This run uses the ASAP7 PDK with modified .lib files. The gates' delay, capacitance and power values were changed, so the results differ from those of the original ASAP7. The other PDK files (.lef, .gds, wire RC) are unchanged.

===== src/rtl/tmiv_gen.sv =====
// Time-interval event generator: buffers 5-bit interval words and reproduces each
// one as the spacing between evs rising edges. Optional edge counter: TMIV_GEN_STATS_EN.
module tmiv_gen #(
    parameter int AW = 3,
    parameter int PW = 2
) (
    input  logic        clk,
    input  logic        _rst,
    input  logic [4:0]  cnt,
    input  logic        cnt_st,
    output logic        full,
    output logic        err_st,
    output logic        evs,
    output logic        busy,
    output logic [15:0] edge_cnt
);

    localparam int             DEPTH     = 2**AW;
    localparam logic [AW:0]    DEPTH_C   = (AW+1)'(DEPTH);
    localparam logic [4:0]     MIN       = 5'(PW + 1);
    localparam logic [4:0]     HIGH_LAST = 5'(PW - 1);

    typedef enum logic [1:0] {S_IDLE, S_WAIT, S_HIGH} state_t;

    logic [4:0]    mem_q [DEPTH];
    logic [AW-1:0] wr_ptr_q, rd_ptr_q;
    logic [AW:0]   count_q, count_d;
    state_t        state_q, state_d;
    logic [4:0]    timer_q, timer_d;
    logic [4:0]    hcnt_q, hcnt_d;
    logic          last_q, last_d;
    logic          evs_q, evs_d;
    logic          full_q, err_q, busy_q;
    logic          wr_en, pop, empty;
    logic [4:0]    rd_word;

    assign empty   = (count_q == '0);
    assign rd_word = mem_q[rd_ptr_q];
    // full is the registered flag, so a pop in the same cycle cannot admit a write.
    assign wr_en   = cnt_st && !full_q && (cnt >= MIN);

    // NOTE: storage needs no reset; emptiness is tracked by the reset pointers and count.
    always_ff @(posedge clk) begin
        if (wr_en) mem_q[wr_ptr_q] <= cnt;
    end

    always_comb begin
        // NOTE: every signal gets a default first so no path leaves one unassigned (no latch).
        state_d = state_q;
        timer_d = timer_q;
        hcnt_d  = hcnt_q;
        last_d  = last_q;
        evs_d   = evs_q;
        pop     = 1'b0;
        case (state_q)
            S_IDLE: begin
                evs_d = 1'b0;
                if (!empty) begin
                    pop     = 1'b1;
                    timer_d = rd_word - 5'd1;
                    state_d = S_WAIT;
                end
            end
            S_WAIT: begin
                evs_d = 1'b0;
                if (timer_q == '0) begin
                    evs_d   = 1'b1;
                    hcnt_d  = HIGH_LAST;
                    state_d = S_HIGH;
                    last_d  = empty;
                    // Prefetch at the rise so the next interval is timed from this edge.
                    if (!empty) begin
                        pop     = 1'b1;
                        timer_d = rd_word - 5'd1;
                    end
                end else begin
                    timer_d = timer_q - 5'd1;
                end
            end
            S_HIGH: begin
                if (timer_q != '0) timer_d = timer_q - 5'd1;
                if (hcnt_q == '0) begin
                    evs_d   = 1'b0;
                    state_d = last_q ? S_IDLE : S_WAIT;
                end else begin
                    hcnt_d = hcnt_q - 5'd1;
                end
            end
            default: begin
                evs_d   = 1'b0;
                state_d = S_IDLE;
            end
        endcase
    end

    always_comb begin
        count_d = count_q;
        if (wr_en && !pop)      count_d = count_q + (AW+1)'(1);
        else if (!wr_en && pop) count_d = count_q - (AW+1)'(1);
    end

    // NOTE: state registers use non-blocking assignments so every flop samples pre-edge values.
    always_ff @(posedge clk or negedge _rst) begin
        if (!_rst) begin
            state_q  <= S_IDLE;
            timer_q  <= '0;
            hcnt_q   <= '0;
            last_q   <= 1'b0;
            evs_q    <= 1'b0;
            wr_ptr_q <= '0;
            rd_ptr_q <= '0;
            count_q  <= '0;
            full_q   <= 1'b0;
            err_q    <= 1'b0;
            busy_q   <= 1'b0;
        end else begin
            state_q  <= state_d;
            timer_q  <= timer_d;
            hcnt_q   <= hcnt_d;
            last_q   <= last_d;
            evs_q    <= evs_d;
            count_q  <= count_d;
            if (wr_en) wr_ptr_q <= wr_ptr_q + AW'(1);
            if (pop)   rd_ptr_q <= rd_ptr_q + AW'(1);
            full_q   <= (count_d == DEPTH_C);
            err_q    <= cnt_st && (full_q || (cnt < MIN));
            busy_q   <= (state_d != S_IDLE) || (count_d != '0);
        end
    end

`ifdef TMIV_GEN_STATS_EN
    logic [15:0] edge_cnt_q;
    logic        rise;

    assign rise = (state_q == S_WAIT) && (timer_q == '0);

    always_ff @(posedge clk or negedge _rst) begin
        if (!_rst)     edge_cnt_q <= '0;
        else if (rise) edge_cnt_q <= edge_cnt_q + 16'd1;
    end

    assign edge_cnt = edge_cnt_q;
`else
    assign edge_cnt = '0;
`endif

    assign full   = full_q;
    assign err_st = err_q;
    assign evs    = evs_q;
    assign busy   = busy_q;

endmodule


===== config.mk =====
export PLATFORM = asap7
export DESIGN_NAME = tmiv_gen
export DESIGN_NICKNAME = d
export VERILOG_FILES = /design/src/rtl/tmiv_gen.sv
export SDC_FILE = /design/constraint.sdc
export NUM_CORES = 1
export LEC_CHECK = 0
export ABC_AREA = 0
export ABC_CLOCK_PERIOD_IN_PS = 290
export BC_NLDM_LIB_FILES = /design/modified/asap7sc7p5t_AO_RVT_FF_nldm_211120.lib /design/modified/asap7sc7p5t_INVBUF_RVT_FF_nldm_220122.lib /design/modified/asap7sc7p5t_OA_RVT_FF_nldm_211120.lib /design/modified/asap7sc7p5t_SIMPLE_RVT_FF_nldm_211120.lib /design/modified/asap7sc7p5t_SEQ_RVT_FF_nldm_220123.lib
export BUFFER_PORTS_ARGS = -buffer_cell BUFx2_ASAP7_75t_R
export CORE_ASPECT_RATIO = 0.9
export CORE_MARGIN = 2
export CORE_UTILIZATION = 50
export CORNER = BC
export CTS_CLUSTER_DIAMETER = 40
export CTS_CLUSTER_SIZE = 12
export DETAILED_ROUTE_END_ITERATION = 10
export GPL_TIMING_DRIVEN = 0
export PLACE_DENSITY = 0.78
export RECOVER_POWER = 50
export SYNTH_ARGS = -nofsm -noshare
export SYNTH_HDL_FRONTEND = slang
export SYNTH_SLANG_ARGS = --single-unit

===== constraint.sdc =====
# times in ps, capacitances in fF
create_clock -name clk -period 290 [get_ports clk]
set_input_delay 58 -clock clk [delete_from_list [all_inputs] [get_ports clk]]
set_output_delay 58 -clock clk [all_outputs]
set_load 3 [all_outputs]

===== asap7_excerpts/config.mk =====
# From asap7/config.mk (excerpt)
# A value set with ?= is a default, which the design's own settings replace.
export DONT_USE_CELLS          = *x1p*_ASAP7* *xp*_ASAP7*
export DONT_USE_CELLS          += SDF* ICG*
export PLACE_DENSITY ?= 0.60
export MIN_ROUTING_LAYER       ?= M2
export MIN_CLK_ROUTING_LAYER   ?= M4
export MAX_ROUTING_LAYER       ?= M7

===== asap7_excerpts/tech.lef =====
# From asap7/lef/asap7_tech_1x_201209.lef (excerpt)
LAYER M1
  TYPE ROUTING ;
  DIRECTION VERTICAL ;
  PITCH 0.036 ;
  WIDTH 0.018 ;
END M1
LAYER M2
  TYPE ROUTING ;
  DIRECTION HORIZONTAL ;
  WIDTH 0.018 ;
  PITCH 0.045 0.036 ;
END M2
LAYER M3
  TYPE ROUTING ;
  DIRECTION VERTICAL ;
  PITCH 0.036 ;
  WIDTH 0.018 ;
END M3
LAYER M4
  TYPE ROUTING ;
  DIRECTION HORIZONTAL ;
  PITCH 0.048 ;
  WIDTH 0.024 ;
END M4
LAYER M5
  TYPE ROUTING ;
  DIRECTION VERTICAL ;
  PITCH 0.048 ;
  WIDTH 0.024 ;
END M5
LAYER M6
  TYPE ROUTING ;
  DIRECTION HORIZONTAL ;
  PITCH 0.064 ;
  WIDTH 0.032 ;
END M6
LAYER M7
  TYPE ROUTING ;
  DIRECTION VERTICAL ;
  PITCH 0.064 ;
  WIDTH 0.032 ;
  TYPE ROUTING ;
  DIRECTION VERTICAL ;
END M7
# From asap7/lef/asap7sc7p5t_28_R_1x_220121a.lef (excerpt)
SITE asap7sc7p5t
  CLASS CORE ;
  SIZE 0.054 BY 0.270 ;
END asap7sc7p5t

===== asap7_excerpts/setRC.tcl =====
# From asap7/setRC.tcl (excerpt)
# Resistance in kohm and capacitance in fF, per um of wire. Final timing uses extracted values instead.
set_layer_rc -layer M2 -resistance 4.62311E-02 -capacitance 1.84542E-01
set_layer_rc -layer M3 -resistance 3.63251E-02 -capacitance 1.53955E-01
set_layer_rc -layer M4 -resistance 2.03083E-02 -capacitance 1.89434E-01
set_layer_rc -layer M5 -resistance 1.93005E-02 -capacitance 1.71593E-01
set_layer_rc -layer M6 -resistance 1.18619E-02 -capacitance 1.76146E-01
set_layer_rc -layer M7 -resistance 1.25311E-02 -capacitance 1.47030E-01
set_wire_rc -signal -resistance 3.23151E-02 -capacitance 1.73323E-01
set_wire_rc -clock -resistance 5.13971E-02 -capacitance 1.44549E-01

===== asap7_excerpts/modified/cells.lib =====
/* modified .lib: these are not the original PDK's values */
/* Excerpt of the modified library that the flow read. Cells: for some kinds of gate, the type with
   the most instances after synthesis of the first run. It also covers part of the worst setup path
   after synthesis of the first run. Delay tables are given for some arcs of that path, cut to the
   rows and columns near its slews and loads. Where several tables fit an arc's edges, the slowest
   sets its delay; tables that set no delay on this path are left out. Further tables are examples,
   with their first few index points only. Units and nominal conditions, the same in each file, are
   given once. Other cells, attributes and tables are omitted. */
/* /design/modified/asap7sc7p5t_AO_RVT_FF_nldm_211120.lib (modified) */
library (asap7sc7p5t_AO_RVT_FF_nldm_211120) {
  delay_model : table_lookup;
  capacitive_load_unit (1,ff);
  leakage_power_unit : "1pW";
  time_unit : "1ps";
  voltage_unit : "1V";
  nom_voltage : 0.77;
  lu_table_template (delay_template_7x7_x1) {
    variable_1 : input_net_transition;
    variable_2 : total_output_net_capacitance;
  }
  power_lut_template (power_template_7x7_x1) {
    variable_1 : input_transition_time;
    variable_2 : total_output_net_capacitance;
  }
  cell (AO21x1_ASAP7_75t_R) {
    area : 0.08748;
    leakage_power () {
      value : 180.433;
    }
    pin (Y) {
      direction : output;
      function : "(A1 * A2) + (B)";
      max_capacitance : 46.08;
      timing () {
        related_pin : "A1";
        timing_sense : positive_unate;
        timing_type : combinational;
        cell_rise (delay_template_7x7_x1) {
          index_1 ("5, 10");
          index_2 ("0.72, 1.44, 2.88");
          values ( \
            "11.4441, 13.5553, 17.3368", \
            "12.259, 14.3736, 18.1501" \
          );
        }
      }
      internal_power () {
        related_pin : "B";
        when : "(!A1 * !A2)";
        rise_power (power_template_7x7_x1) {
          index_1 ("5, 10, 20");
          index_2 ("0.72, 1.44");
          values ( \
            "0.143247, 0.149986", \
            "0.136369, 0.141915", \
            "0.132342, 0.137369" \
          );
        }
      }
    }
    pin (A1) {
      direction : input;
      capacitance : 0.663409;
    }
    pin (A2) {
      direction : input;
      capacitance : 0.678565;
    }
    pin (B) {
      direction : input;
      capacitance : 0.678875;
    }
  }
}
/* /design/modified/asap7sc7p5t_INVBUF_RVT_FF_nldm_220122.lib (modified) */
library (asap7sc7p5t_INVBUF_RVT_FF_nldm_211120) {
  lu_table_template (delay_template_7x7_x1) {
    variable_1 : input_net_transition;
    variable_2 : total_output_net_capacitance;
  }
  cell (BUFx2_ASAP7_75t_R) {
    area : 0.0729;
    leakage_power () {
      value : 137.426;
    }
    pin (Y) {
      direction : output;
      function : "A";
      max_capacitance : 92.16;
      timing () {
        related_pin : "A";
        timing_sense : positive_unate;
        timing_type : combinational;
        cell_fall (delay_template_7x7_x1) {
          index_1 ("5, 10, 20");
          index_2 ("2.88, 5.76");
          values ( \
            "16.3858, 20.3921", \
            "18.1074, 22.0829", \
            "21.3984, 25.3767" \
          );
        }
      }
    }
    pin (A) {
      direction : input;
      capacitance : 0.611665;
    }
  }
  cell (INVx1_ASAP7_75t_R) {
    area : 0.04374;
    leakage_power () {
      value : 51.2074;
    }
    pin (Y) {
      direction : output;
      function : "!A";
      max_capacitance : 46.08;
    }
    pin (A) {
      direction : input;
      capacitance : 0.594833;
    }
  }
  cell (INVx3_ASAP7_75t_R) {
    area : 0.0729;
    pin (Y) {
      direction : output;
      function : "!A";
      max_capacitance : 92.16;
      timing () {
        related_pin : "A";
        timing_sense : negative_unate;
        timing_type : combinational;
        cell_fall (delay_template_7x7_x1) {
          index_1 ("40, 80, 160");
          index_2 ("2.88, 5.76, 11.52");
          values ( \
            "15.5649, 22.2942, 32.5739", \
            "19.4642, 28.4748, 42.221", \
            "23.7529, 35.67, 54.2118" \
          );
        }
      }
    }
    pin (A) {
      direction : input;
      capacitance : 1.70472;
    }
  }
}
/* /design/modified/asap7sc7p5t_OA_RVT_FF_nldm_211120.lib (modified) */
library (asap7sc7p5t_OA_RVT_FF_nldm_211120) {
  lu_table_template (delay_template_7x7_x1) {
    variable_1 : input_net_transition;
    variable_2 : total_output_net_capacitance;
  }
  cell (OA21x2_ASAP7_75t_R) {
    area : 0.10206;
    leakage_power () {
      value : 189.429;
    }
    pin (Y) {
      direction : output;
      function : "(A1 * B) + (A2 * B)";
      max_capacitance : 92.16;
    }
    pin (A1) {
      direction : input;
      capacitance : 0.643091;
    }
    pin (A2) {
      direction : input;
      capacitance : 0.67443;
    }
    pin (B) {
      direction : input;
      capacitance : 0.661774;
    }
  }
  cell (OAI22x1_ASAP7_75t_R) {
    area : 0.1458;
    pin (Y) {
      direction : output;
      function : "(!A1 * !A2) + (!B1 * !B2)";
      max_capacitance : 46.08;
      timing () {
        related_pin : "B1";
        timing_sense : negative_unate;
        timing_type : combinational;
        when : "(A1 * A2 * !B2)";
        cell_rise (delay_template_7x7_x1) {
          index_1 ("5, 10, 20");
          index_2 ("0.72, 1.44, 2.88");
          values ( \
            "9.16999, 11.0578, 14.8032", \
            "10.3565, 12.2545, 16.0192", \
            "12.4067, 14.509, 18.363" \
          );
        }
      }
    }
    pin (A1) {
      direction : input;
      capacitance : 1.24555;
    }
    pin (A2) {
      direction : input;
      capacitance : 1.3886;
    }
    pin (B1) {
      direction : input;
      capacitance : 1.14857;
    }
    pin (B2) {
      direction : input;
      capacitance : 1.29923;
    }
  }
}
/* /design/modified/asap7sc7p5t_SIMPLE_RVT_FF_nldm_211120.lib (modified) */
library (asap7sc7p5t_SIMPLE_RVT_FF_nldm_250407) {
  lu_table_template (delay_template_7x7) {
    variable_1 : input_net_transition;
    variable_2 : total_output_net_capacitance;
  }
  power_lut_template (power_template_7x7) {
    variable_1 : input_transition_time;
    variable_2 : total_output_net_capacitance;
  }
  cell (AND2x2_ASAP7_75t_R) {
    area : 0.08748;
    cell_leakage_power : 113.323;
    leakage_power () {
      value : 113.323;
    }
    pin (Y) {
      direction : output;
      function : "(A * B)";
      max_capacitance : 92.16;
      timing () {
        related_pin : "A";
        timing_sense : positive_unate;
        timing_type : combinational;
        cell_rise (delay_template_7x7) {
          index_1 ("5, 10");
          index_2 ("1.44, 2.88, 5.76");
          values ( \
            "15.0996, 17.6851, 22.1451", \
            "16.1074, 18.6905, 23.1446" \
          );
        }
      }
    }
    pin (A) {
      direction : input;
      capacitance : 0.395869;
    }
    pin (B) {
      direction : input;
      capacitance : 0.403908;
    }
  }
  cell (NAND2x1_ASAP7_75t_R) {
    area : 0.08748;
    cell_leakage_power : 167.222;
    leakage_power () {
      value : 167.222;
    }
    pin (Y) {
      direction : output;
      function : "(!A) + (!B)";
      max_capacitance : 46.08;
      timing () {
        related_pin : "A";
        timing_sense : negative_unate;
        timing_type : combinational;
        cell_rise (delay_template_7x7) {
          index_1 ("5, 10, 20");
          index_2 ("0.72, 1.44, 2.88");
          values ( \
            "11.5549, 14.5382, 20.3375", \
            "13.997, 16.9982, 22.8369", \
            "18.3185, 21.8894, 27.9584" \
          );
        }
      }
      internal_power () {
        related_pin : "B";
        rise_power (power_template_7x7) {
          index_1 ("5, 10, 20");
          index_2 ("0.72, 1.44");
          values ( \
            "0.274532, 0.300152", \
            "0.250389, 0.272617", \
            "0.241854, 0.255152" \
          );
        }
      }
    }
    pin (A) {
      direction : input;
      capacitance : 1.04661;
    }
    pin (B) {
      direction : input;
      capacitance : 1.04813;
    }
  }
  cell (NOR2x1_ASAP7_75t_R) {
    area : 0.08748;
    cell_leakage_power : 97.7093;
    leakage_power () {
      value : 97.7093;
    }
    pin (Y) {
      direction : output;
      function : "(!A * !B)";
      max_capacitance : 46.08;
      timing () {
        related_pin : "A";
        timing_sense : negative_unate;
        timing_type : combinational;
        cell_rise (delay_template_7x7) {
          index_1 ("5, 10, 20");
          index_2 ("0.72, 1.44, 2.88");
          values ( \
            "9.19834, 11.7593, 16.7682", \
            "10.8506, 13.4933, 18.5272", \
            "12.9791, 16.13, 21.7235" \
          );
        }
      }
    }
    pin (A) {
      direction : input;
      capacitance : 0.81708;
    }
    pin (B) {
      direction : input;
      capacitance : 0.828143;
    }
  }
  cell (OR3x1_ASAP7_75t_R) {
    area : 0.08748;
    cell_leakage_power : 107.026;
    leakage_power () {
      value : 107.026;
    }
    pin (Y) {
      direction : output;
      function : "(A) + (B) + (C)";
      max_capacitance : 46.08;
      timing () {
        related_pin : "C";
        timing_sense : positive_unate;
        timing_type : combinational;
        cell_fall (delay_template_7x7) {
          index_1 ("5, 10");
          index_2 ("0.72, 1.44");
          values ( \
            "18.1683, 20.53", \
            "18.9819, 21.3427" \
          );
        }
      }
    }
    pin (A) {
      direction : input;
      capacitance : 0.477197;
    }
    pin (B) {
      direction : input;
      capacitance : 0.447627;
    }
    pin (C) {
      direction : input;
      capacitance : 0.471776;
    }
  }
  cell (TIEHIx1_ASAP7_75t_R) {
    area : 0.04374;
    cell_leakage_power : 1.08971;
    leakage_power () {
      value : 1.08971;
    }
    pin (H) {
      direction : output;
      function : "1";
    }
  }
  cell (XNOR2x2_ASAP7_75t_R) {
    area : 0.16038;
    cell_leakage_power : 302.555;
    leakage_power () {
      value : 302.555;
    }
    pin (Y) {
      direction : output;
      function : "(A * B) + (!A * !B)";
      max_capacitance : 92.16;
      timing () {
        related_pin : "A";
        timing_sense : non_unate;
        timing_type : combinational;
        cell_rise (delay_template_7x7) {
          index_1 ("5, 10");
          index_2 ("1.44, 2.88, 5.76");
          values ( \
            "23.6382, 26.2231, 30.8638", \
            "24.9554, 27.5464, 32.1824" \
          );
        }
      }
    }
    pin (A) {
      direction : input;
      capacitance : 1.14717;
    }
    pin (B) {
      direction : input;
      capacitance : 1.0752;
    }
  }
}
/* /design/modified/asap7sc7p5t_SEQ_RVT_FF_nldm_220123.lib (modified) */
library (asap7sc7p5t_SEQ_RVT_FF_nldm_220123) {
  lu_table_template (delay_template_7x7) {
    variable_1 : input_net_transition;
    variable_2 : total_output_net_capacitance;
  }
  power_lut_template (passive_power_template_7x1) {
    variable_1 : input_transition_time;
  }
  cell (DFFASRHQNx1_ASAP7_75t_R) {
    area : 0.37908;
    pin (QN) {
      direction : output;
      function : "IQN";
      max_capacitance : 46.08;
      timing () {
        related_pin : "CLK";
        timing_sense : non_unate;
        timing_type : rising_edge;
        cell_rise (delay_template_7x7) {
          index_1 ("5, 10");
          index_2 ("1.44, 2.88, 5.76, 11.52");
          values ( \
            "46.9519, 53.7143, 64.9407, 84.0378", \
            "48.7212, 55.4867, 66.7109, 85.8509" \
          );
        }
      }
    }
    pin (CLK) {
      direction : input;
      capacitance : 0.412585;
    }
    pin (D) {
      direction : input;
      capacitance : 0.511212;
    }
    pin (RESETN) {
      direction : input;
      capacitance : 0.658385;
    }
    pin (SETN) {
      direction : input;
      capacitance : 0.954857;
    }
    ff (IQN,IQNN) {
      clear : "!SETN";
      clocked_on : "CLK";
      next_state : "!D";
      preset : "!RESETN";
    }
  }
  cell (DFFHQNx1_ASAP7_75t_R) {
    area : 0.2916;
    leakage_power () {
      value : 265.228;
    }
    pin (QN) {
      direction : output;
      function : "IQN";
      max_capacitance : 46.08;
    }
    pin (CLK) {
      direction : input;
      capacitance : 0.428048;
      internal_power () {
        when : "(!D * !QN)";
        fall_power (passive_power_template_7x1) {
          index_1 ("5, 10, 20");
          values ( \
            "0.678842, 0.673363, 0.668486" \
          );
        }
      }
    }
    pin (D) {
      direction : input;
      capacitance : 0.509507;
    }
    ff (IQN,IQNN) {
      clocked_on : "CLK";
      next_state : "!D";
    }
  }
}

Results with the modified .lib:
* After elaboration in Yosys (flattened, before gate mapping)
Memory sizes are Yosys's and may differ from the RTL's.
Index checks and enable logic that the tools add are counted.
** Storage, ports and cells
- Input port bits :: 8
- Logic and storage cells :: 72
- Bits in writable memories :: 40
- Output and inout bits :: 20
- Bits in registers :: 27
- Memories kept :: 1
** Memories
- mem_q :: words 8, bits a word 5, rd ports 1, clocked after memory_dff 0, write ports 1, line 25 : logic [4:0] mem_q [DEPTH];
** Cells by class
- Magnitude comparators :: 2
- Equality and inequality tests :: 7
- Reduce and logical (&&, ||, !) cells :: 22
- Add/subtract/negate cells :: 7
- Multiplexer cells :: 22
** Operator list (count)
- $mux W5 :: 5
- $pmux W5 S3 :: 1
- $sub A5 B1 Y5 const B :: 3
- $logic_not A5 Y1 :: 2
- $pmux W5 S2 :: 1
- $mux W4 :: 2
- $ne A2 B2 Y1 const B :: 4
- $mux W1 :: 7
- $add A3 B1 Y3 const B :: 2
- $mux W2 :: 3
- $pmux W2 S3 :: 1
- $ge A5 B2 Y1 const B :: 1
- $logic_and A1 B1 Y1 :: 5
- $lt A5 B2 Y1 const B :: 1
- $reduce_bool A5 Y1 :: 1
- $add A4 B1 Y4 const B :: 1
- $eq A4 B4 Y1 const B :: 1
- $logic_not A4 Y1 :: 1
- $pmux W1 S2 :: 2
- $reduce_and A2 Y1 :: 2
- $reduce_bool A2 Y1 :: 2
- $reduce_bool A4 Y1 :: 1
- $sub A4 B1 Y4 const B :: 1
- $logic_not A1 Y1 :: 3
- 6 further kinds :: 7

* Depth between registers and ports, before layout
Gate-level depths: netlist of the first run.
- Depth in word-level cells :: 9
- Gate-level depth with buffers :: 8
- Depth with buffers taken out :: 6

* Worst setup path after synthesis of the first run
OpenSTA, ideal clock, no wires.
- Path type :: register to register
- Start point :: reg rd_ptr_q[2]
- End point :: reg timer_q[1]
- Required time :: 272.0 ps
- Arrival :: 221.6 ps
- Cell stages (with the launch flop) :: 8
- Path slack :: 50.4 ps
- Path through :: DFFASRHQNx1 -> INVx3 -> OA211x2 -> OR3x1 -> BUFx2 -> OA211x2 -> OA33x2 -> OAI22x1
** Between the ends
- Word-level cells in the longest chain between the ends :: 5
** Ends and longest elaborated chain
- from (decl) :: line 26 : logic [AW-1:0] wr_ptr_q, rd_ptr_q;
- from (signal assigned) :: line 124 : if (pop) rd_ptr_q <= rd_ptr_q + AW'(1);
- $mem_v2 Z8 W5 *
- $sub A5 B1 Y5 * :: line 60, 74
- $mux W5 * :: line 58, 72
- $mux W5 :: line 66 : if (timer_q == '0) begin
- $pmux W5 S3 * :: line 55 : case (state_q)
- to (signal assigned) :: line 118 : timer_q <= timer_d;
- to (decl) :: line 29 : logic [4:0] timer_q, timer_d;
Mark *: on every way between the ends. The rest lies on a longest branch, timed or not.
A chain may end at the register's enable or synchronous reset.

* Worst setup path after layout of the first run
Same ends and word-level chain as after synthesis.

* The excerpt's cells in the synthesized netlist of the first run
** Instances and area
- NAND2x1 :: count 43, total area 3.762 µm²
- DFFHQNx1 :: count 40, total area 11.664 µm²
- INVx1 :: count 40, total area 1.750 µm²
- AO21x1 :: count 37, total area 3.237 µm²
- BUFx2 :: count 35, total area 2.552 µm²
- NOR2x1 :: count 34, total area 2.974 µm²
- DFFASRHQNx1 :: count 27, total area 10.235 µm²
- OA21x2 :: count 21, total area 2.143 µm²
- OR3x1 :: count 15, total area 1.312 µm²
- AND2x2 :: count 13, total area 1.137 µm²
- XNOR2x2 :: count 12, total area 1.925 µm²
- OAI22x1 :: count 3, total area 0.437 µm²
- INVx3 :: count 1, total area 0.073 µm²
- TIEHIx1 :: count 1, total area 0.044 µm²
- types not in the excerpt (28) :: count 96, total area 11.941 µm²
- total :: count 418, total area 55.185 µm²

* Cell delays on the worst setup path before layout of the first run
OpenSTA, ideal clock, no wires.
** Launch
- Path type :: register to register
- Launch clock arrival :: 0.0 ps
** Arc by arc
- DFFASRHQNx1 :: arc CLK -> QN, edge in and out rise -> rise, slew at the input 0.0 ps, load 5.71 fF, cell delay 63.0 ps
- INVx3 :: arc A -> Y, edge in and out rise -> fall, slew at the input 50.5 ps, load 4.97 fF, cell delay 21.9 ps
- OA211x2 :: arc C -> Y, edge in and out fall -> fall, slew at the input 27.9 ps, load 0.47 fF, cell delay 33.1 ps
- OR3x1 :: arc C -> Y, edge in and out fall -> fall, slew at the input 9.0 ps, load 0.61 fF, cell delay 18.5 ps
- BUFx2 :: arc A -> Y, edge in and out fall -> fall, slew at the input 7.5 ps, load 5.41 fF, cell delay 20.8 ps
- OA211x2 :: arc B -> Y, edge in and out fall -> fall, slew at the input 17.3 ps, load 0.62 fF, cell delay 28.1 ps
- OA33x2 :: arc B2 -> Y, edge in and out fall -> fall, slew at the input 9.3 ps, load 1.15 fF, cell delay 26.2 ps
- OAI22x1 :: arc B1 -> Y, edge in and out fall -> rise, slew at the input 11.6 ps, load 0.51 fF, cell delay 10.1 ps
** End of the path
- Arrival :: 221.6 ps
- Required time :: 272.0 ps
- Path slack :: 50.4 ps

Results with the modified .lib:
==> results.ini, run 1 <==
[status]
status=finished clean

[layout]
nets=484
regArea_um2=21.90
antenna_cells=0
area_delta_synth_final_pct=11.02
multiInputGateArea_um2=27.95
drive_above_1_share_pct=30.77
fill_cells=548

[clock_network]
holdBufCountCts=0
htreeDepth=3
cts_sinks=67
cts_setup_buffers=0
clk_latency_ps=51
cts_resized=0
clk_pin_slew_worst_paths_ps=18
clockBufferDepth=2
cts_buffers=9
cts_root_buf=BUFx4
cts_tree=built

[worst_setup_path]
regToRegSetupSlack_ps=22
regToRegStartpoint=rd_ptr_q[2]$_DFFE_PN0P_
cp-end-kind=flop
crit_type=reg2reg
timing.rr.end=timer_q[1]$_DFFE_PN0P_
crit_path_max_fanout=10
worstSetupStartpointType=flop
r2r_cells=7
required_ps=324
arrival_ps=302

[grt]
grt_max_degree=28
overflow=0
grt_usage_pct=5.530
grt_pass1_vias=3395
grt_pass1_wl_um=1558

[timing]
worst-slew-pin-transition_ps=80.90
rsz0062_at_grt=no
finalSetupViolCount=0
maxSlewHeadroom_pct=74.72
whs_ps=14.16
fin_worst_skew_ps=3.799
drv_slew=0
finalWorstSetupSlack_ps=21.59
timing.final.hold_violations=0
tns_ps=0
fin_crit_ps=268.4
fin_crit_sh_pct=92.55
max_freq_mhz=3726

[drt]
routed_wl_um=943
dr.pass1.iters=4
routed-wl-m3_um=453
drc=0
route.m4.wl_um=84
dr_total_vias=3648
avgRoutedWirePerCell_um=1.705
drt-initial-drc-count=80
avgViaCountPerCell=6.597
m2_length_um=385
postRouteAntennaNets=0

[synth]
yosys.area.top_type=DFFHQNx1
synth-xor-area-share_pct=3.487
synth_compound_area_share_pct=23.49
synth.cell_area_um2=55.19
synth_comb_area_leader=simple AND/OR/NAND/NOR gates
synth_cells=418
syn_avg_cell_area_um2=0.1320
synth_seq_area_share_pct=39.68
synthFlopType=DFFHQNx1
ys_warn_count=1
synth_adder_area_share_pct=0
synth-async-reset-ratio_pct=40.30
ys_seq_elements=67
yosys.area_share.simple_pct=23.99
yosysUniqueCellTypes=42
synth.area.top_cells=DFFHQNx1 (21%), DFFASRHQNx1 (19%), NAND2x1 (6.8%)
yosys.area.top_type_share_pct=21.14

[pwr]
pwr-share-seq_pct=34.4
peakVddDrop_mv=13.04
combPwrFrac_pct=55.3
power_density_nw_per_um2=34580
p_clk_share_pct=10.3
p_int_mw=1.301
p_leak_nw=59.51
p_switching_mw=0.8171
swShare_pct=38.58

[die]
fp-row-count=36
start_util_pct=51.54
core_um2=107.1
die_x_um=15.07
die_height_um=13.97
die_area_um2=210.5
pin_count=28

[placement]
dp_hpwl_um=684.4
dpl_worst_slack_ps=26.13
place_congestion=0.5749
io_buffers=6

[flow_run]
cap_violations=0

[worst_hold_path]
hp-class=in2async

-- worst max-delay path, stage by stage (launching register included) --
cell	delay (ps)
DFFASRHQNx1	76
INVx3	29
OA211x2	38
OR3x1	19
BUFx2	22
OA211x2	30
OA33x2	27
OAI22x1	10
-- per-stage QoR --
step                instance area, um2  total power, mW  instances  utilization [%]
floorplan                        56.98            1.793        459                -
global placement                 59.52            1.888        537            55.58
detailed placement               59.52            1.905        537            55.58
CTS                              61.44            2.120        553            57.38
global route                     61.27            2.193        553            57.22
finish                           61.27            2.118        553            57.22
-- synth_stat cells, types with 2 or more instances --
library cell / n
NAND2x1: 43
AO21x1: 37
INVx2: 2
AOI21x1: 2
AND5x1: 2
XNOR2x2: 12
OR2x2: 7
NOR3x1: 4
OR4x1: 5
AOI211x1: 5
AND3x1: 9
AO211x2: 2
NOR2x1: 34
AO32x1: 5
INVx1: 40
AND4x1: 6
BUFx3: 5
OA211x2: 20
OR3x1: 15
BUFx2: 35
DFFHQNx1: 40
DFFASRHQNx1: 27
AO31x2: 2
OAI21x1: 3
OAI22x1: 3
AND2x2: 13
OA21x2: 21
AOI221x1: 3
AO221x1: 3
-- sequential cells by signal, summed over array words and instances, names as in the netlist --
signal	flops
mem_q	40
full	1
wr_ptr_q	3
hcnt_q	5
rd_ptr_q	3
last_q	1
busy	1
timer_q	5
state_q	2
count_q	4
evs	1
err_st	1
-- cell type report --
class | count | share of cell area (%)
clock inverter | 5 | 1.166
tap | 72 | 3.427
multi-input combinational | 265 | 45.62
timing repair buffer | 6 | 0.7139
sequential | 67 | 35.74
clock buffer | 11 | 1.975
inverter | 43 | 3.165
tie | 43 | 3.070
buffer | 41 | 5.117
-- layout by cell type, fill, tap and decap left out, drive strengths merged, types with 12 or more instances in the layout --
master / netlist / routed
NOR2: 34 / 34
OA21: 21 / 21
DFFASRHQN: 27 / 27
XNOR2: 12 / 12
AO21: 37 / 37
AND2: 13 / 13
OA211: 20 / 20
TIEHI: 1 / 27
DFFHQN: 40 / 40
INV: 43 / 47
OR3: 15 / 15
BUF: 41 / 58
TIELO: 1 / 16
NAND2: 44 / 44
-- power by group through the flow --
| stage | clock network [mW] | logic (mW) | registers (mW) |
|---|---|---|---|
| 4_1_cts | 0.220 | 1.17 | 0.731 |
| 5_1_grt | 0.229 | 1.22 | 0.743 |
| 2_1_floorplan | 0 | 1.07 | 0.722 |
| 6_report | 0.218 | 1.17 | 0.729 |
| 3_3_place_gp | 0 | 1.15 | 0.738 |
| 3_5_place_dp | 0 | 1.16 | 0.742 |
-- logic make-up after synthesis --
family	count (synthesis)
other	2
xor gates and xnor gates	12
AOI/OAI and AO/OA	111
buffers and inverters	84
DFF	67
and+or+nand+nor	142
-- worst max-delay path by stage --
stage	from	to	slack, ps	cells after the start
global placement	rd_ptr_q[2]$_DFFE_PN0P_	timer_q[1]$_DFFE_PN0P_	27	7
global route	rd_ptr_q[2]$_DFFE_PN0P_	timer_q[1]$_DFFE_PN0P_	13	7
floorplan	rd_ptr_q[2]$_DFFE_PN0P_	timer_q[1]$_DFFE_PN0P_	50	7
finish	rd_ptr_q[2]$_DFFE_PN0P_	timer_q[1]$_DFFE_PN0P_	22	7
detailed placement	rd_ptr_q[2]$_DFFE_PN0P_	timer_q[1]$_DFFE_PN0P_	26	7
CTS	rd_ptr_q[2]$_DFFE_PN0P_	timer_q[1]$_DFFE_PN0P_	23	7
-- routing by layer --
layer / GRT usage (%) / part of all wire, % / vias to the layer above
M1: - / - / 1479
M7: 0.05469 / 0 / -
M2: 12.47 / 41 / 1950
M5: 1.531 / 2.1 / 0
M6: 0 / 0 / 0
M4: 1.988 / 8.9 / 26
M3: 10.88 / 48 / 193
No activity file was read; power rests on OpenSTA's default activity.
==> run 2: changes to the inputs <==
Settings changed: CAP_MARGIN set to 0, RECOVER_POWER 50 to not set.
Results with the modified .lib:
==> run 2 against run 1 <==
  * Sequential share of layout area shrank 0.10 points
  * Largest power group unchanged
  * Highest routed layer unchanged
  * Critical path type unchanged
  * Via count grew 0.93%
  * Register-to-register slack gained 2 ps
  * Sequential cell count did not move
  * Non-clock buffer count stayed put
  * Count of clock-buffer cells in the layout is the same
==> results.ini, run 2 (synthesized netlist as in run 1, its figures left out) <==
[clock_network]
cts_sinks=67  ; unchanged
holdBufCountCts=0  ; unchanged
clk_latency_ps=51  ; about the same
cts_resized=0  ; unchanged
clockBufferDepth=2  ; unchanged
htreeDepth=3  ; unchanged
cts_root_buf=BUFx4
cts_setup_buffers=0  ; unchanged
cts_buffers=9  ; unchanged
clk_pin_slew_worst_paths_ps=17  ; about the same
cts_tree=built

[layout]
area_delta_synth_final_pct=11.33
layout_commonest_cell=NAND2x1
reg.largest.list=mem_q: 40 flops, hcnt_q: 5 flops, timer_q: 5 flops
regArea_um2=21.90  ; unchanged
top_register=mem_q
nets=484  ; unchanged
mostFrequentLayoutCells=NAND2x1 (43), BUFx2 (41), INVx1 (40), DFFHQNx1 (40), AO21x1 (37)
multiInputGateArea_um2=28.12  ; +0.63%
fill_cells=546  ; -0.36%
stdcell_count=553  ; unchanged
drive_above_1_share_pct=30.98  ; +0.21 points
largest_reg_flops=40  ; unchanged
antenna_cells=0  ; unchanged

[die]
die_height_um=13.97  ; unchanged
start_util_pct=51.54  ; unchanged
die_x_um=15.07  ; unchanged
fp-row-count=36  ; unchanged
pin_count=28  ; unchanged
die_area_um2=210.5  ; unchanged
core_um2=107.1  ; unchanged

[timing]
max_freq_mhz=3747  ; +0.58%
rsz0062_at_grt=no
fin_worst_skew_ps=3.663  ; -0.1368 ps
tns_ps=0  ; unchanged
maxSlewHeadroom_pct=74.69  ; about the same
worst-slew-pin-transition_ps=81.00  ; +0.1064 ps
fin_crit_ps=266.9  ; -1.553 ps
timing.final.hold_violations=0  ; unchanged
finalSetupViolCount=0  ; unchanged
fin_crit_sh_pct=92.02  ; -0.54 points
drv_slew=0  ; unchanged

[placement]
place_congestion=0.5749  ; unchanged
dp_hpwl_um=684.4  ; unchanged
placed_cells=537  ; unchanged
io_buffers=6  ; unchanged

[worst_hold_path]
hp-class=in2async

[pwr]
total_power_mw=2.121  ; +0.13%
peakVddDrop_mv=13.05  ; about the same
power_density_nw_per_um2=34520  ; -0.16%
p_leak_nw=59.58  ; +0.12%

[drt]
postRouteAntennaNets=0  ; unchanged
drc=0  ; unchanged
drt-initial-drc-count=86  ; +7.5%
avgViaCountPerCell=6.658  ; +0.93%
dr.pass1.iters=4  ; unchanged
routed-wl-m3_um=453  ; unchanged
avgRoutedWirePerCell_um=1.705  ; unchanged
routed_wl_um=943  ; unchanged
m2_length_um=380  ; -1.3%
route.m4.wl_um=88  ; +4.8%
dr_total_vias=3682  ; +0.93%

[worst_setup_path]
critPathSlowestCell=DFFASRHQNx1
path_delay_family=compound AO/OA/AOI/OAI gates
cp-end-kind=flop
crit_top_cell=OA211x2
required_ps=324  ; about the same
critPathBufInv=2  ; unchanged
arrival_ps=300  ; -2 ps
crit_type=reg2reg
worstSetupStartpointType=flop
crit_chain=INVx3, OA211x2, OR3x1, BUFx2, OA211x2, OA33x2, OAI22x1
crit_path_max_fanout=10  ; unchanged
cp_slowest_stage_delay_ps=75  ; about the same

[status]
status=finished clean

[grt]
grt_max_degree=28  ; unchanged
grt_pass1_vias=3395  ; unchanged
grt_usage_pct=5.530  ; unchanged
grt_pass1_wl_um=1558  ; unchanged
overflow=0  ; unchanged

[flow_run]
cap_violations=0  ; unchanged

-- run 2: cell count changes in the layout (fill, tap and decap cells not counted) --
| cell | change |
|---|---|
| AND5x2 | +1 |
| AND5x1 | -1 |
-- run 2: layout make-up --
| type | instances | share of cell area (%) |
|---|---|---|
| buffer | 41 | 5.102 |
| clock buffer | 11 | 1.970 |
| clock inverter | 5 | 1.163 |
| inverter | 43 | 3.156 |
| multi-input combinational | 265 | 45.78 |
| sequential | 67 | 35.64 |
| tap | 72 | 3.417 |
| tie | 43 | 3.061 |
| timing repair buffer | 6 | 0.7119 |
-- run 2: metrics by stage --
step | setup WS, ps | utilization, % | hold WS (ps) | area (um2)
2_1_floorplan | 50.39 | - | 38.39 | 56.98
3_3_place_gp | 26.90 | 55.58 | 43.78 | 59.52
3_5_place_dp | 26.13 | 55.58 | 44.08 | 59.52
4_1_cts | 22.84 | 57.38 | 15.64 | 61.44
5_1_grt | 13.35 | 57.38 | 14.02 | 61.44
6_report | 23.14 | 57.38 | 13.95 | 61.44
-- run 2: power by group --
| part | switching, mW | internal [mW] |
|---|---|---|
| Sequential | 0.155 | 0.575 |
| Clock | 0.130 | 0.0881 |
| Combinational | 0.533 | 0.639 |
-- run 2: worst reg2reg max path, stage by stage (launching register included) --
cell         delay, ps
DFFASRHQNx1         75
INVx3               30
OA211x2             38
OR3x1               19
BUFx2               22
OA211x2             30
OA33x2              27
OAI22x1             11
-- run 2: path summary, 6_finish.rpt --
kind                                      endpoint  cells past startpoint  slack [ps]               startpoint
max                         timer_q[1]$_DFFE_PN0P_                      7          23  rd_ptr_q[2]$_DFFE_PN0P_
min                          hcnt_q[2]$_DFFE_PN0P_                      1          14                     _rst
max reg2reg                 timer_q[1]$_DFFE_PN0P_                      7          23  rd_ptr_q[2]$_DFFE_PN0P_
min reg2reg                  hcnt_q[4]$_DFFE_PN0P_                      1          44    hcnt_q[4]$_DFFE_PN0P_
max in group asynchronous  rd_ptr_q[1]$_DFFE_PN0P_                      1         256                     _rst
min in group clk                  err_st$_DFF_PN0_                      2          17                   cnt_st
-- run 2: routing by layer --
metal,share of wire [%],track usage [%],up-vias
M1,-,-,1479
M5,2.2,1.531,0
M2,40,12.47,1975
M7,0,0.05469,-
M3,48,10.88,205
M6,0,0,0
M4,9.3,1.988,23
==> run 3: changes to the inputs <==
Settings changed: BUFFER_PORTS_ARGS -buffer_cell BUFx2_ASAP7_75t_R to -buffer_cell BUFx3_ASAP7_75t_R, CAP_MARGIN 0 to 20, CORE_ASPECT_RATIO 0.9 to not set.
Results with the modified .lib:
==> run 3 against run 2 <==
  * Power decreased by 1.9%
  * Worst setup slack got worse by 1.7 ps
  * Wire length increased by 0.11%
  * First-iteration DRC count increased by 13%
  * Register-to-register slack got worse by 2 ps
  * Via count increased by 1.3%
  * Die area about the same
  * Non-clock buffer count unchanged
  * Combinational power about the same
  * Sequential power about the same
  * Critical path type unchanged
  * Largest power group unchanged
  * Core utilization decreased by 0.22 points
  * Final cell count increased by 0.72%
==> results.ini, run 3 (synthesized netlist as in run 1, its figures left out) <==
[grt]
grt_max_degree=28  ; unchanged
grt_pass1_vias=3388  ; -0.21%
grt_usage_pct=5.577  ; +0.047 points
overflow=0  ; unchanged
grt_pass1_wl_um=1556  ; -0.13%

[pwr]
p_leak_nw=59.32  ; -0.43%
p_int_mw=1.283  ; -1.5%
p_switching_mw=0.7969  ; -2.6%
p_clk_share_pct=8.7  ; -1.6 points
total_power_mw=2.080  ; -1.9%
swShare_pct=38.31  ; -0.26 points
peakVddDrop_mv=8.508  ; -35%
combPwrFrac_pct=56.2  ; +0.9 points
power_density_nw_per_um2=34040  ; -1.4%
pwr-share-seq_pct=35.1  ; +0.7 points

[worst_setup_path]
cp-end-kind=flop
arrival_ps=303  ; +2 ps
path_delay_family=compound AO/OA/AOI/OAI gates
crit_type=reg2reg
worstSetupStartpointType=flop
crit_path_max_fanout=10  ; unchanged
required_ps=324  ; about the same
critPathBufInv=2  ; unchanged
cp_slowest_stage_delay_ps=77  ; +2 ps
critPathSlowestCell=DFFASRHQNx1
crit_chain=INVx3, OA211x2, OR3x1, BUFx3, OA211x2, OA33x2, OAI22x1
crit_top_cell=OA211x2

[layout]
stdcell_count=557  ; +0.72%
regArea_um2=21.90  ; unchanged
reg.largest.list=mem_q: 40 flops, hcnt_q: 5 flops, timer_q: 5 flops
largest_reg_flops=40  ; unchanged
drive_above_1_share_pct=30.77  ; -0.21 points
mostFrequentLayoutCells=BUFx2 (44), NAND2x1 (43), INVx1 (41), DFFHQNx1 (40), AO21x1 (37)
area_delta_synth_final_pct=10.75
nets=484  ; unchanged
top_register=mem_q
final_util_pct=57.16  ; -0.22 points
multiInputGateArea_um2=28.12  ; unchanged
fill_cells=542  ; -0.73%
final_area_um2=61.12  ; -0.52%
antenna_cells=0  ; unchanged
layout_commonest_cell=BUFx2

[die]
pin_count=28  ; unchanged
die_x_um=14.51  ; -3.8%
die_area_um2=210.4  ; about the same
fp-row-count=38  ; +5.6%
die_height_um=14.51  ; +3.9%
core_um2=106.9  ; -0.14%
start_util_pct=51.61  ; +0.070 points

[clock_network]
cts_resized=0  ; unchanged
cts_buffers=9  ; unchanged
cts_sinks=67  ; unchanged
htreeDepth=3  ; unchanged
cts_tree=built
clk_pin_slew_worst_paths_ps=24  ; +7 ps
clk_latency_ps=49  ; -2 ps
holdBufCountCts=0  ; unchanged
cts_setup_buffers=0  ; unchanged
cts_root_buf=BUFx2
clockBufferDepth=2  ; unchanged

[placement]
dpl_worst_slack_ps=25.94  ; -0.1937 ps
post_dp_cell_area_um2=59.72  ; +0.34%
io_buffers=6  ; unchanged
placed_cells=541  ; +0.74%
dp_hpwl_um=694.2  ; +1.4%
place_congestion=0.5580  ; -2.9%

[timing]
finalSetupViolCount=0  ; unchanged
max_freq_mhz=3724  ; -0.62%
whs_ps=7.996  ; -5.954 ps
worst-slew-pin-transition_ps=71.71  ; -9.298 ps
timing.final.hold_violations=0  ; unchanged
finalWorstSetupSlack_ps=21.49  ; -1.651 ps
rsz0062_at_grt=no
drv_slew=0  ; unchanged
fin_worst_skew_ps=3.745  ; +0.08228 ps
fin_crit_sh_pct=92.59  ; +0.57 points
maxSlewHeadroom_pct=77.59  ; +2.9 points
fin_crit_ps=268.5  ; +1.651 ps
tns_ps=0  ; unchanged

[drt]
dr.pass1.iters=2  ; -2
drt-initial-drc-count=97  ; +13%
routed_wl_um=944  ; +0.11%
dr_total_vias=3731  ; +1.3%
avgRoutedWirePerCell_um=1.695  ; -0.61%
postRouteAntennaNets=0  ; unchanged
avgViaCountPerCell=6.698  ; +0.60%
drc=0  ; unchanged

[flow_run]
cap_violations=0  ; unchanged

[status]
status=finished clean

[worst_hold_path]
hp-class=in2async

run 3: cell types whose count changed in the layout (fill, tap and decap cells not counted), sizes merged:
| cell | previous run | this run |
|---|---|---|
| BUF | 58 | 60 |
| CKINVDC | 1 | 0 |
| INV | 47 | 46 |
run 3: power by group through the flow:
stage / combinational (mW) / sequential, mW / clock, mW
after global placement: 1.15 / 0.739 / 0
after CTS: 1.17 / 0.731 / 0.184
final: 1.17 / 0.731 / 0.181
after detailed placement: 1.16 / 0.742 / 0
after global routing: 1.22 / 0.744 / 0.197
after floorplan: 1.07 / 0.722 / 0
run 3: cell type report:
class	count	share of cell area, %
flip-flops and latches	67	35.83
plain buffers	41	5.129
clock buffers	13	1.980
inverters	43	3.173
tie cells	43	3.077
repair buffers	6	0.8588
multi-input cells	265	46.02
well taps	76	3.626
clock inverters	3	0.3101
run 3: worst register-to-register path: cells and delay by family (launching register included):
kind	cells	stage delay (ps)
buffers and inverters	2	50
DFF	1	77
AOI/OAI and AO/OA	4	108
and+or+nand+nor	1	19
run 3: final timing paths:
kind	depth (start not counted)	start	end	slack (ps)
worst max-delay path	7	rd_ptr_q[2]$_DFFE_PN0P_	timer_q[1]$_DFFE_PN0P_	21
worst min register to register	1	hcnt_q[4]$_DFFE_PN0P_	hcnt_q[4]$_DFFE_PN0P_	44
max in group asynchronous	1	_rst	wr_ptr_q[2]$_DFFE_PN0P_	265
worst min-delay path	1	_rst	timer_q[0]$_DFFE_PN0P_	8
worst max register to register	7	rd_ptr_q[2]$_DFFE_PN0P_	timer_q[1]$_DFFE_PN0P_	21
min in group clk	2	cnt_st	err_st$_DFF_PN0_	15
run 3: layer usage:
metal | wire length [um] | vias up | GRT usage [%] | part of all wire (%)
M5 | 28 | 0 | 2.102 | 3.0
M6 | 0 | 0 | 0 | 0
M2 | 377 | 2059 | 12.09 | 40
M1 | - | 1479 | - | -
M3 | 480 | 161 | 11.34 | 51
M4 | 57 | 32 | 1.588 | 6.0
M7 | 0 | - | 0 | 0
